<file path="config.mk">
export PLATFORM = asap7
export DESIGN_NAME = perf_counter_bank
export DESIGN_NICKNAME = d
export VERILOG_FILES = /design/src/rtl/perf_pkg.sv /design/src/rtl/perf_sat_counter.sv /design/src/rtl/perf_counter_bank.sv
export SDC_FILE = /design/constraint.sdc
export NUM_CORES = 1
export LEC_CHECK = 0
export ABC_CLOCK_PERIOD_IN_PS = 330
export BUFFER_PORTS_ARGS = -buffer_cell BUFx2_ASAP7_75t_R
export CAP_MARGIN = 10
export CORE_ASPECT_RATIO = 0.5
export CORE_MARGIN = 3
export CORE_UTILIZATION = 45
export CORNER = BC
export CTS_CLUSTER_SIZE = 30
export DETAILED_ROUTE_END_ITERATION = 7
export PLACE_DENSITY = 0.64
export SLEW_MARGIN = 30
export SYNTH_ARGS = -nofsm -noshare
export SYNTH_HDL_FRONTEND = slang
export SYNTH_SLANG_ARGS = --single-unit
</file>
<file path="constraint.sdc">
# times in ps, capacitances in fF
create_clock -name clk -period 330 [get_ports clk]
set_input_delay 33 -clock clk [delete_from_list [all_inputs] [get_ports clk]]
set_output_delay 33 -clock clk [all_outputs]
set_load 5 [all_outputs]
</file>
<file path="src/rtl/perf_pkg.sv">
`default_nettype none
// +--------------------------------------------------------------------+
// | perf_pkg : shared types and constants for the perf counter bank     |
// | Rev 1.0                                                             |
// +--------------------------------------------------------------------+
package perf_pkg;

  typedef enum logic [1:0] {
    PERF_IDLE    = 2'd0,
    PERF_RUN     = 2'd1,
    PERF_HALTED  = 2'd2,
    PERF_TIMEOUT = 2'd3
  } perf_state_e;

  localparam int EV_RETIRE     = 0;
  localparam int EV_ICACHE_REQ = 1;
  localparam int EV_ICACHE_HIT = 2;
  localparam int EV_DCACHE_REQ = 3;
  localparam int EV_DCACHE_HIT = 4;
  localparam int EV_MEM_RD     = 5;
  localparam int EV_MEM_WR     = 6;
  localparam int EV_REG_WR     = 7;

  localparam int PERF_CNT_W = 32;

endpackage
`default_nettype wire

</file>
<file path="src/rtl/perf_sat_counter.sv">
`default_nettype none
// +--------------------------------------------------------------------+
// | perf_sat_counter : saturating counter with sticky saturation flag   |
// | Rev 1.0                                                             |
// +--------------------------------------------------------------------+
module perf_sat_counter #(
  parameter int CNT_W = 32
) (
  input  logic             clk,
  input  logic             rst,
  input  logic             clear_i,
  input  logic             inc_i,
  output logic [CNT_W-1:0] cnt_o,
  output logic             ovf_o
);

  localparam logic [CNT_W-1:0] c_cnt_max = '1;

  logic [CNT_W-1:0] cnt_q, cnt_d;
  logic             ovf_q, ovf_d;

  always_comb begin
    cnt_d = cnt_q;
    ovf_d = ovf_q;
    if (clear_i) begin
      cnt_d = '0;
      ovf_d = 1'b0;
    end else begin
      if (inc_i && (cnt_q != c_cnt_max)) begin
        cnt_d = cnt_q + CNT_W'(1);
      end
      // Flag is raised as soon as the counter sits at its ceiling.
      ovf_d = ovf_q | (cnt_d == c_cnt_max);
    end
  end

  always_ff @(posedge clk) begin
    if (rst) begin
      cnt_q <= '0;
      ovf_q <= 1'b0;
    end else begin
      cnt_q <= cnt_d;
      ovf_q <= ovf_d;
    end
  end

  assign cnt_o = cnt_q;
  assign ovf_o = ovf_q;

endmodule
`default_nettype wire

</file>
<file path="src/rtl/perf_counter_bank.sv">
`default_nettype none
// +--------------------------------------------------------------------+
// | perf_counter_bank : event/cycle statistics with halt and timeout    |
// | Rev 1.0                                                             |
// +--------------------------------------------------------------------+
module perf_counter_bank
  import perf_pkg::*;
#(
  parameter int NUM_EVENTS  = 8,
  parameter int CNT_W       = perf_pkg::PERF_CNT_W,
  parameter int CYCLE_LIMIT = 100000,
  parameter int SEL_W       = $clog2(NUM_EVENTS + 1)
) (
  input  logic                  clk,
  input  logic                  rst,
  input  logic                  en_i,
  input  logic [NUM_EVENTS-1:0] event_i,
  input  logic                  halt_i,
  input  logic                  clear_i,
  input  logic                  rd_req_i,
  input  logic [SEL_W-1:0]      rd_sel_i,
  output logic                  rd_valid_o,
  output logic [CNT_W-1:0]      rd_data_o,
  output logic                  rd_err_o,
  output logic [NUM_EVENTS:0]   ovf_o,
  output logic [1:0]            state_o,
  output logic                  done_o,
  output logic                  timeout_o
);

  localparam logic [CNT_W-1:0] c_limit = CNT_W'(CYCLE_LIMIT);

  perf_state_e      state_q, state_d;
  logic             count_en;
  logic [NUM_EVENTS:0] inc;
  logic [CNT_W-1:0] cnt [NUM_EVENTS+1];
  logic [CNT_W-1:0] cycle_next;

  assign count_en   = (state_q == PERF_RUN) && en_i;
  assign inc        = {count_en, event_i & {NUM_EVENTS{count_en}}};
  assign cycle_next = cnt[NUM_EVENTS] + CNT_W'(1);

  // Index NUM_EVENTS is the cycle counter.
  for (genvar k = 0; k <= NUM_EVENTS; k++) begin : g_cnt
    perf_sat_counter #(.CNT_W(CNT_W)) u_cnt (
      .clk     (clk),
      .rst     (rst),
      .clear_i (clear_i),
      .inc_i   (inc[k]),
      .cnt_o   (cnt[k]),
      .ovf_o   (ovf_o[k])
    );
  end

  always_comb begin
    state_d = state_q;
    if (clear_i) begin
      state_d = PERF_IDLE;
    end else begin
      case (state_q)
        PERF_IDLE: if (en_i) state_d = PERF_RUN;
        PERF_RUN: begin
          if (en_i) begin
            if (halt_i)                      state_d = PERF_HALTED;
            else if (cycle_next == c_limit)  state_d = PERF_TIMEOUT;
          end
        end
        default: state_d = state_q;
      endcase
    end
  end

  always_ff @(posedge clk) begin
    if (rst) state_q <= PERF_IDLE;
    else     state_q <= state_d;
  end

  assign state_o   = state_q;
  assign done_o    = (state_q == PERF_HALTED) || (state_q == PERF_TIMEOUT);
  assign timeout_o = (state_q == PERF_TIMEOUT);

  logic             rd_oob;
  logic [CNT_W-1:0] rd_mux;
  logic             rd_valid_q, rd_valid_d;
  logic             rd_err_q, rd_err_d;
  logic [CNT_W-1:0] rd_data_q, rd_data_d;

  assign rd_oob = rd_sel_i > SEL_W'(NUM_EVENTS);

  // Reads sample the counters before this edge's update or clear.
  always_comb begin
    rd_mux = '0;
    for (int k = 0; k <= NUM_EVENTS; k++) begin
      if (rd_sel_i == SEL_W'(k)) rd_mux = cnt[k];
    end
    rd_valid_d = rd_req_i;
    rd_err_d   = rd_req_i && rd_oob;
    rd_data_d  = rd_data_q;
    if (rd_req_i) rd_data_d = rd_oob ? '0 : rd_mux;
  end

  always_ff @(posedge clk) begin
    if (rst) begin
      rd_valid_q <= 1'b0;
      rd_err_q   <= 1'b0;
      rd_data_q  <= '0;
    end else begin
      rd_valid_q <= rd_valid_d;
      rd_err_q   <= rd_err_d;
      rd_data_q  <= rd_data_d;
    end
  end

  assign rd_valid_o = rd_valid_q;
  assign rd_err_o   = rd_err_q;
  assign rd_data_o  = rd_data_q;

endmodule
`default_nettype wire

</file>
After elaboration in Yosys (flattened, before gate mapping). Index checks and enable logic that the tools add are counted.

Add/subtract/negate cells: 9. Magnitude comparators: 1. Equality and inequality tests: 33. Multiplexer cells: 33. Bitwise logic cells: 10. Reduce and logical (&&, ||, !) cells: 17.

Operators by type and width (count): 32-bit two-way mux (28); 32-bit by 1-bit adder with 32-bit output (second input constant) (9); 32-bit == test (second input constant) (9); 32-bit != test (second input constant) (9); 32-bit by 17-bit == test with 1-bit output (second input constant) (1); 4-bit by 3-bit == test with 1-bit output (second input constant) (4); 1-bit logical AND (11); 1-bit OR (9); 8-bit bitwise AND (1); 4-bit by 2-bit == test with 1-bit output (second input constant) (2); 2-bit two-way mux (4); 2-bit == test (second input constant) (2); 4-bit by 1-bit == test with 1-bit output (second input constant) (1); 4-bit == test (second input constant) (1); 4-bit > comparator (second input constant) (1); 4-bit logical NOT (1); 2-bit != test (second input constant) (2); 2-bit one-hot mux with 2 select lines (1); 4-bit AND reduction (1); 3-bit by 2-bit != test with 1-bit output (second input constant) (1); 2-bit by 1-bit == test with 1-bit output (second input constant) (1); 2-bit logical NOT (1); 2-bit nonzero test (1); 2-bit OR reduction (1); 1-bit logical OR (1).

Bits in registers: 333. Logic and storage cells: 125.

Logic depth before layout (Yosys ltp). Gate-level depths: netlist (run 1).

Depth after elaboration: 11. Depth in mapped cells: 12.

Cells and area by module. Synthesis (run 1) repeated with hierarchy kept, for this count alone.

Cells, all modules: 2328. Area, all modules: 286.584 sq um.

By module, submodules not included: perf_sat_counter (instances 9, cells each 206, area an instance 25.836 sq um); perf_counter_bank (instances 1, cells each 474, area an instance 54.063 sq um).

Least setup slack after synthesis (run 1). Ideal clock, no wire load.

Kind: reg2reg. From: reg g_cnt[4].u_cnt.cnt_q[10]. To: reg g_cnt[4].u_cnt.ovf_q. Library setup time: 15.4 ps. Data arrival time: 296.5 ps. Data required time: 314.6 ps. Slack: 18.1 ps. Stages on the path, launching flop included: 11. Clock period less this slack: 311.9 ps. Cell sequence: DFFHQNx1 OR5x1 BUFx2 OR5x1 NOR3x1 BUFx3 OR3x1 AND4x1 AND5x1 AND5x1 AO32x1.

Cells in the longest elaborated chain, start to end: 6.

Ends and longest elaborated chain: start: declaration (RTL line perf_sat_counter.sv:19) `logic [CNT_W-1:0] cnt_q, cnt_d;`; start signal: assignment (RTL line perf_sat_counter.sv:42) `cnt_q <= cnt_d;`; branches (longest 2 deep; another with 32-bit by 1-bit adder with 32-bit output); 32-bit two-way mux (*) (RTL line perf_sat_counter.sv:29) `if (inc_i && (cnt_q != c_cnt_max)) begin`; 32-bit two-way mux (*) (RTL line perf_sat_counter.sv:25) `if (clear_i) begin`; 32-bit == test (*) (RTL line perf_sat_counter.sv:33) `ovf_d = ovf_q | (cnt_d == c_cnt_max);`; 1-bit OR (*) (RTL line perf_sat_counter.sv:33); end signal: assignment (RTL line perf_sat_counter.sv:43) `ovf_q <= ovf_d;`; end: declaration (RTL line perf_sat_counter.sv:20) `logic ovf_q, ovf_d;`.

Every way passes the cells marked *. The select of a mux whose other input is x is not followed. A chain may end at the register's enable or synchronous reset.

Final worst setup path (run 1).
From: reg g_cnt[3].u_cnt.cnt_q[9]. To: reg g_cnt[3].u_cnt.ovf_q.

Cells in the longest elaborated chain, start to end: 6.

Ends and longest elaborated chain (RTL line): start: declaration (perf_sat_counter.sv:19); start signal: assignment (perf_sat_counter.sv:42); branches (longest 2 deep; another with 32-bit by 1-bit adder with 32-bit output); 32-bit two-way mux (*) (perf_sat_counter.sv:29); 32-bit two-way mux (*) (perf_sat_counter.sv:25); 32-bit == test (*) (perf_sat_counter.sv:33); 1-bit OR (*) (perf_sat_counter.sv:33); end signal: assignment (perf_sat_counter.sv:43); end: declaration (perf_sat_counter.sv:20).

Marked as above.

==> results.sh, run 1 <==
export IMPL_max_cap_violations=0
export IMPL_slew_headroom=0.5940
export IMPL_boundaryPins=65
export IMPL_fin_tns_setup_ps=0
export IMPL_wl_m4_um=792
export IMPL_dieHeight_um=23.95
export IMPL_postRouteAntennaNets=0
export IMPL_grt_max_degree=63
export IMPL_h_tree_depth=1
export IMPL_cts_tree="built"
export IMPL_final_cell_mix="DFFHQNx1 (333), INVx1 (207), AND2x2 (197)"
export IMPL_syn_inst=2270
export IMPL_yosys_warnings=1
export IMPL_p_comb_frac=0.062
export IMPL_dieArea_sq_mm=0.001003
export IMPL_synth_top_area_cell="DFFHQNx1"
export IMPL_dpl_cell_area_sq_um=306.0
export IMPL_grt_pass1_vias=19300
export IMPL_synth_seq_cells=333
export IMPL_place_congestion=0.6168
export IMPL_final_max_slew_violation_count=0
export IMPL_max_clock_path_buffers=3
export IMPL_peakVddDrop_v=0.005592
export IMPL_p_switching_uw=665.4
export IMPL_end_kind="register"
export IMPL_syn_nets=2288
export IMPL_power_density_mw_per_mm2=8994
export IMPL_syn_area_per_cell_sq_um=0.1277
export IMPL_cp_max_fo=8
export IMPL_critPathLaunchType="register"
export IMPL_track_usage=0.08964
export IMPL_p_seq_frac=0.545
export IMPL_viasPerCell=8.780
export IMPL_setup_viol=0
export IMPL_post_route_period_util=0.9828
export IMPL_crit_arrival_ps=378
export IMPL_drt_iter0_markers=646
export IMPL_m3WireLength_mm=3.891
export IMPL_nets=2426
export IMPL_drc_errors=0
export IMPL_num_antenna_cells=0
export IMPL_p_leak_uw=0.2143
export IMPL_synth_cell_types=41
export IMPL_switching_share=0.2362
export IMPL_wl_per_cell_um=3.083
export IMPL_rsz0062_at_grt="false"
export IMPL_areaGrowthSynthToFinish_pct=8.056
export IMPL_status="finished clean"
export IMPL_drt_total_wl_mm=7.956
export IMPL_drive_above_1_share=0.3896
export IMPL_die_w_um=41.90
export IMPL_clk_latency_ps=73
export IMPL_initial_utilization=0.4607
export IMPL_dr_pass1_iters=5
export IMPL_power_internal_uw=2152
export IMPL_finalClockSkew_ps=9.266
export IMPL_cts_setup_buffers=0
export IMPL_syn_area_sq_um=289.9
export IMPL_cts_buffers=18
export IMPL_cts_root_buf="BUFx8"
export IMPL_clock_sinks=333
export IMPL_port_buffers=64
export IMPL_hold_path_class="input port to register"
export IMPL_num_vias=22660
export IMPL_path_class="register to register"
export IMPL_synth_top_area_frac=0.3349
export IMPL_clkPwrFrac=0.393
export IMPL_required_ps=384
export IMPL_min_period_ps=324.3
export IMPL_yosysSeqAreaShare=0.3349
export IMPL_mostFrequentLayoutCell="DFFHQNx1"
export IMPL_clk_pin_slew_ps=19
export IMPL_grt_overflow_total=0
export IMPL_hold_viol_final=0
export IMPL_stdcell_area_sq_um=313.3
export IMPL_wl_m2_mm=3.072
export IMPL_hpwl_mm=6.259
export IMPL_core_area_sq_um=629.3
export IMPL_num_rows=65
export IMPL_grt_first_pass_wirelength_mm=11.48
export IMPL_max_freq_ghz=3.083
export IMPL_tightestPinTransition_ps=129.9
export IMPL_synthTopCellsByArea="DFFHQNx1 (33%), AND2x2 (5.9%), OR4x1 (5.0%)"
==> per-stage QoR <==
stage,hold WS (ps),setup slack (ps),power (uW),utilization,instances
after floorplan,34.37,18.14,1722,-,2270
after global placement,35.50,6.773,1760,0.4863,2548
after detailed placement,35.62,3.929,1761,0.4863,2548
after CTS,0.5429,7.923,2823,0.4976,2581
after global routing,0.9016,0.3065,2868,0.4978,2581
final,4.866,5.674,2818,0.4978,2581
==> logic make-up (layout without fill, tap and decap cells) <==
family	after synthesis	count (layout)	share of synthesized area
AO/OA/AOI/OAI	437	437	0.1868
AND/OR/NAND/NOR	1007	1007	0.3326
flip-flops	333	333	0.3349
buffers and inverters	357	505	0.07046
XOR/XNOR	136	136	0.07523
==> power by group through the flow <==
stage          Clock, uW  Sequential, uW  Combinational [uW]
2_1_floorplan          0            1590                 136
3_3_place_gp           0            1590                 172
3_5_place_dp           0            1590                 172
4_1_cts             1110            1540                 173
5_1_grt             1150            1530                 180
6_report            1110            1540                 174
==> state kept, by name, summed over array words and instances, names as in the netlist <==
signal / flops
rd_valid_o: 1
g_cnt.u_cnt.cnt_o: 288
g_cnt.u_cnt.ovf_o: 9
rd_data_o: 32
state_o: 2
rd_err_o: 1
==> area by class of cell <==
type / instances / area, sq um
clock buffer: 29 / 6.765
clock inverter: 1 / 0.1458
tap: 163 / 4.753
inverter: 207 / 9.054
fill: 3201 / 316.0
timing repair buffer: 268 / 22.88
sequential: 333 / 97.10
multi-input combinational: 1580 / 172.6
==> final timing paths <==
check / from / end / slack (ps) / cells past startpoint
worst max-delay path: g_cnt[3].u_cnt.cnt_o[9] / g_cnt[3].u_cnt.ovf_o / 6 / 8
worst min-delay path: rst / g_cnt[7].u_cnt.cnt_o[7] / 5 / 3
worst max register to register: g_cnt[3].u_cnt.cnt_o[9] / g_cnt[3].u_cnt.ovf_o / 6 / 8
worst min register to register: g_cnt[3].u_cnt.ovf_o / g_cnt[3].u_cnt.ovf_o / 36 / 1
==> per-layer routing <==
layer  up-vias  part of all wire  track usage
M7           -                 0            0
M1        8462                 -            -
M5           0             0.025      0.01362
M4         154              0.10      0.01869
M2       12620              0.39       0.2136
M3        1427              0.49       0.1849
M6           0                 0            0
==> repair_timing <==
action	in CTS	in global routing
endpoints found under the hold margin	2	0
hold buffers	3	0
resized for setup	0	1
endpoints found under the setup margin	0	1
==> worst max-delay path, cell delays in order, from the launching register on <==
cell and delay [ps]:
DFFHQNx1 48, OR5x1 42, OR3x1 39, OR3x1 44, AO32x1 32, OR3x1 23
OR5x1 32, OR5x1 36, OAI22x1 12
==> cells in the mapped netlist <==
| library cell | n |
|---|---|
| AND2x2 | 197 |
| AND3x1 | 104 |
| AND4x1 | 31 |
| AND5x1 | 35 |
| AO21x1 | 68 |
| AO221x1 | 36 |
| AO22x1 | 1 |
| AO31x2 | 1 |
| AO32x1 | 12 |
| AOI211x1 | 7 |
| AOI21x1 | 33 |
| AOI221x1 | 2 |
| AOI22x1 | 2 |
| BUFx2 | 136 |
| BUFx3 | 9 |
| BUFx4f | 2 |
| BUFx6f | 3 |
| DFFHQNx1 | 333 |
| INVx1 | 207 |
| NAND2x1 | 59 |
| NAND3x1 | 6 |
| NAND3x2 | 2 |
| NOR2x1 | 104 |
| NOR3x1 | 28 |
| OA211x2 | 97 |
| OA21x2 | 40 |
| OA222x2 | 32 |
| OA22x2 | 30 |
| OA31x2 | 9 |
| OA33x2 | 6 |
| OAI21x1 | 58 |
| OAI22x1 | 3 |
| OR2x2 | 87 |
| OR2x4 | 1 |
| OR3x1 | 146 |
| OR3x2 | 2 |
| OR4x1 | 141 |
| OR4x2 | 2 |
| OR5x1 | 62 |
| XNOR2x2 | 80 |
| XOR2x2 | 56 |
Power figures use the tool's default switching activity.
==> run 2: changes to the inputs <==
--- a/config.mk
+++ b/config.mk
@@ -14,7 +14,9 @@
 export CORNER = BC
 export CTS_CLUSTER_SIZE = 30
 export DETAILED_ROUTE_END_ITERATION = 7
+export GPL_TIMING_DRIVEN = 0
 export PLACE_DENSITY = 0.64
+export SETUP_SLACK_MARGIN = 30.0
 export SLEW_MARGIN = 30
 export SYNTH_ARGS = -nofsm -noshare
 export SYNTH_HDL_FRONTEND = slang
==> run 2 against run 1 <==
  * Sequential power hardly changed
  * First-iteration DRC count rose by 29%
  * Cell count rose by 4.6%
  * Core utilization rose by 2.1 points
  * Critical endpoint is now state_o[1]
==> results.sh, run 2 (synthesized netlist as in run 1, its figures left out) <==
export IMPL_status="finished clean"
export IMPL_largest_reg_flops=288
export IMPL_slew_headroom=0.7626
export IMPL_critPathLaunchType="register"
export IMPL_clk_latency_ps=73
export IMPL_boundaryPins=65
export IMPL_max_clock_path_buffers=3
export IMPL_num_antenna_cells=0
export IMPL_nets=2542
export IMPL_cts_root_buf="BUFx8"
export IMPL_cp_cell_sequence="BUFx6f, OR5x1, BUFx6f, OR4x1, BUFx6f, OR4x1, XOR2x2, OR5x1, OR5x1, OR4x1, AOI221x1"
export IMPL_h_tree_depth=1
export IMPL_finalClockSkew_ps=8.830
export IMPL_max_cap_violations=0
export IMPL_min_from="event_i[6]"
export IMPL_peakVddDrop_v=0.005763
export IMPL_rsz0062_at_grt="true"
export IMPL_core_area_sq_um=629.3
export IMPL_track_usage=0.1006
export IMPL_final_cell_mix="DFFHQNx1 (272), INVx1 (206), AND2x2 (196)"
export IMPL_cts_tree="built"
export IMPL_m3WireLength_mm=4.210
export IMPL_cp_max_fo=6
export IMPL_routed_top_layer="M6"
export IMPL_post_route_period_util=0.9371
export IMPL_clock_sinks=333
export IMPL_postRouteAntennaNets=0
export IMPL_mostFrequentLayoutCell="DFFHQNx1"
export IMPL_power_density_mw_per_mm2=8993
export IMPL_p_leak_uw=0.2307
export IMPL_crit_arrival_ps=370
export IMPL_place_congestion=0.6430
export IMPL_slowest_delay_ps=39
export IMPL_grt_overflow_total=0
export IMPL_r2r_start="g_cnt[8].u_cnt.cnt_o[0]"
export IMPL_cts_buffers=18
export IMPL_hold_viol_final=0
export IMPL_final_max_slew_violation_count=0
export IMPL_crit_slowest_cell="DFFHQNx1"
export IMPL_hold_path_class="input port to register"
export IMPL_dieHeight_um=23.95
export IMPL_drt_iter0_markers=834
export IMPL_dieArea_sq_mm=0.001003
export IMPL_finish_utilization=0.5191
export IMPL_die_w_um=41.90
export IMPL_hpwl_mm=6.743
export IMPL_r2r_setup_slack_ps=21
export IMPL_drive_above_1_share=0.4554
export IMPL_drc_errors=0
export IMPL_grt_first_pass_wirelength_mm=12.59
export IMPL_required_ps=391
export IMPL_path_class="register to register"
export IMPL_num_vias=24330
export IMPL_worstSetupStartpoint="g_cnt[8].u_cnt.cnt_o[0]"
export IMPL_max_freq_ghz=3.234
export IMPL_initial_utilization=0.4607
export IMPL_end_kind="register"
export IMPL_wl_m2_mm=3.267
export IMPL_finalPower_uw=2937
export IMPL_port_buffers=62
export IMPL_clk_pin_slew_ps=18
export IMPL_min_period_ps=309.3
export IMPL_wl_m4_mm=1.204
export IMPL_viasPerCell=9.014
export IMPL_holdWs_ps=8.846
export IMPL_tightestPinTransition_ps=75.98
export IMPL_grt_max_degree=27
export IMPL_areaGrowthSynthToFinish_pct=12.66
export IMPL_drt_total_wl_mm=9.018
export IMPL_num_rows=65
export IMPL_stdcell_area_sq_um=326.6
export IMPL_dpl_cell_area_sq_um=300.1
export IMPL_dr_pass1_iters=6
export IMPL_setup_viol=0
export IMPL_grt_pass1_vias=20280
export IMPL_wl_per_cell_um=3.341
==> run 2: cell types whose count changed in the layout (fill, tap and decap cells not counted), sizes merged <==
cell     change
BUF        +114
CKINVDC      +1
INV          +3
==> run 2: routing by layer <==
metal,up-vias,GRT usage
M1,8691,-
M2,13360,0.2383
M3,2037,0.1989
M4,241,0.02766
M5,4,0.02152
M6,0,0
M7,-,0
==> run 2: critical path, delay by kind of cell, from the launching register on <==
family / cells / cell delay [ps]
and+or+nand+nor: 6 / 173
xor gates and xnor gates: 1 / 25
buffers and inverters: 3 / 46
AOI/OAI and AO/OA: 1 / 13
DFF: 1 / 39
==> run 2: area by class of cell <==
cell class                      count  area (sq um)
Fill cell                        3326         302.6
Clock inverter                      5        0.6415
Tap cell                          163         4.753
Sequential cell                   333         97.99
Buffer                            150         12.66
Inverter                          207         9.083
Timing Repair Buffer              234         19.73
Multi-Input combinational cell   1580         174.6
Clock buffer                       27         7.217
==> run 2: power by group <==
| part | switching (uW) | internal [uW] | leakage [uW] | total (uW) |
|---|---|---|---|---|
| sequential | 7.41 | 1530 | 0.0576 | 1530 |
| clock | 580 | 623 | 0.00749 | 1200 |
| combinational | 126 | 75.5 | 0.166 | 201 |
| total | 713 | 2220 | 0.231 | 2940 |
==> run 2: timing repair <==
item,CTS,global route
setup buffers,113,51
setup endpoints to repair,15,10
hold buffers,4,1
pin swaps,42,51
gates cloned,1,2
resized for setup,95,32
hold endpoints to repair,5,1
==> run 2: worst paths after layout <==
kind                            cells past startpoint                       to
worst min-delay path                                5  g_cnt[6].u_cnt.cnt_o[4]
worst max-delay path                               11               state_o[1]
worst min register to register                      1     g_cnt[3].u_cnt.ovf_o
worst max register to register                     11               state_o[1]
==> run 2: stage by stage <==
step                      setup TNS [ps]  worst slack [ps]  instances
after floorplan                        0             26.38       2270
after global placement            -55.91            -25.58       2495
after detailed placement          -59.95            -25.06       2495
after CTS                              0             23.31       2645
after global routing                   0             15.22       2699
final                                  0             20.74       2699
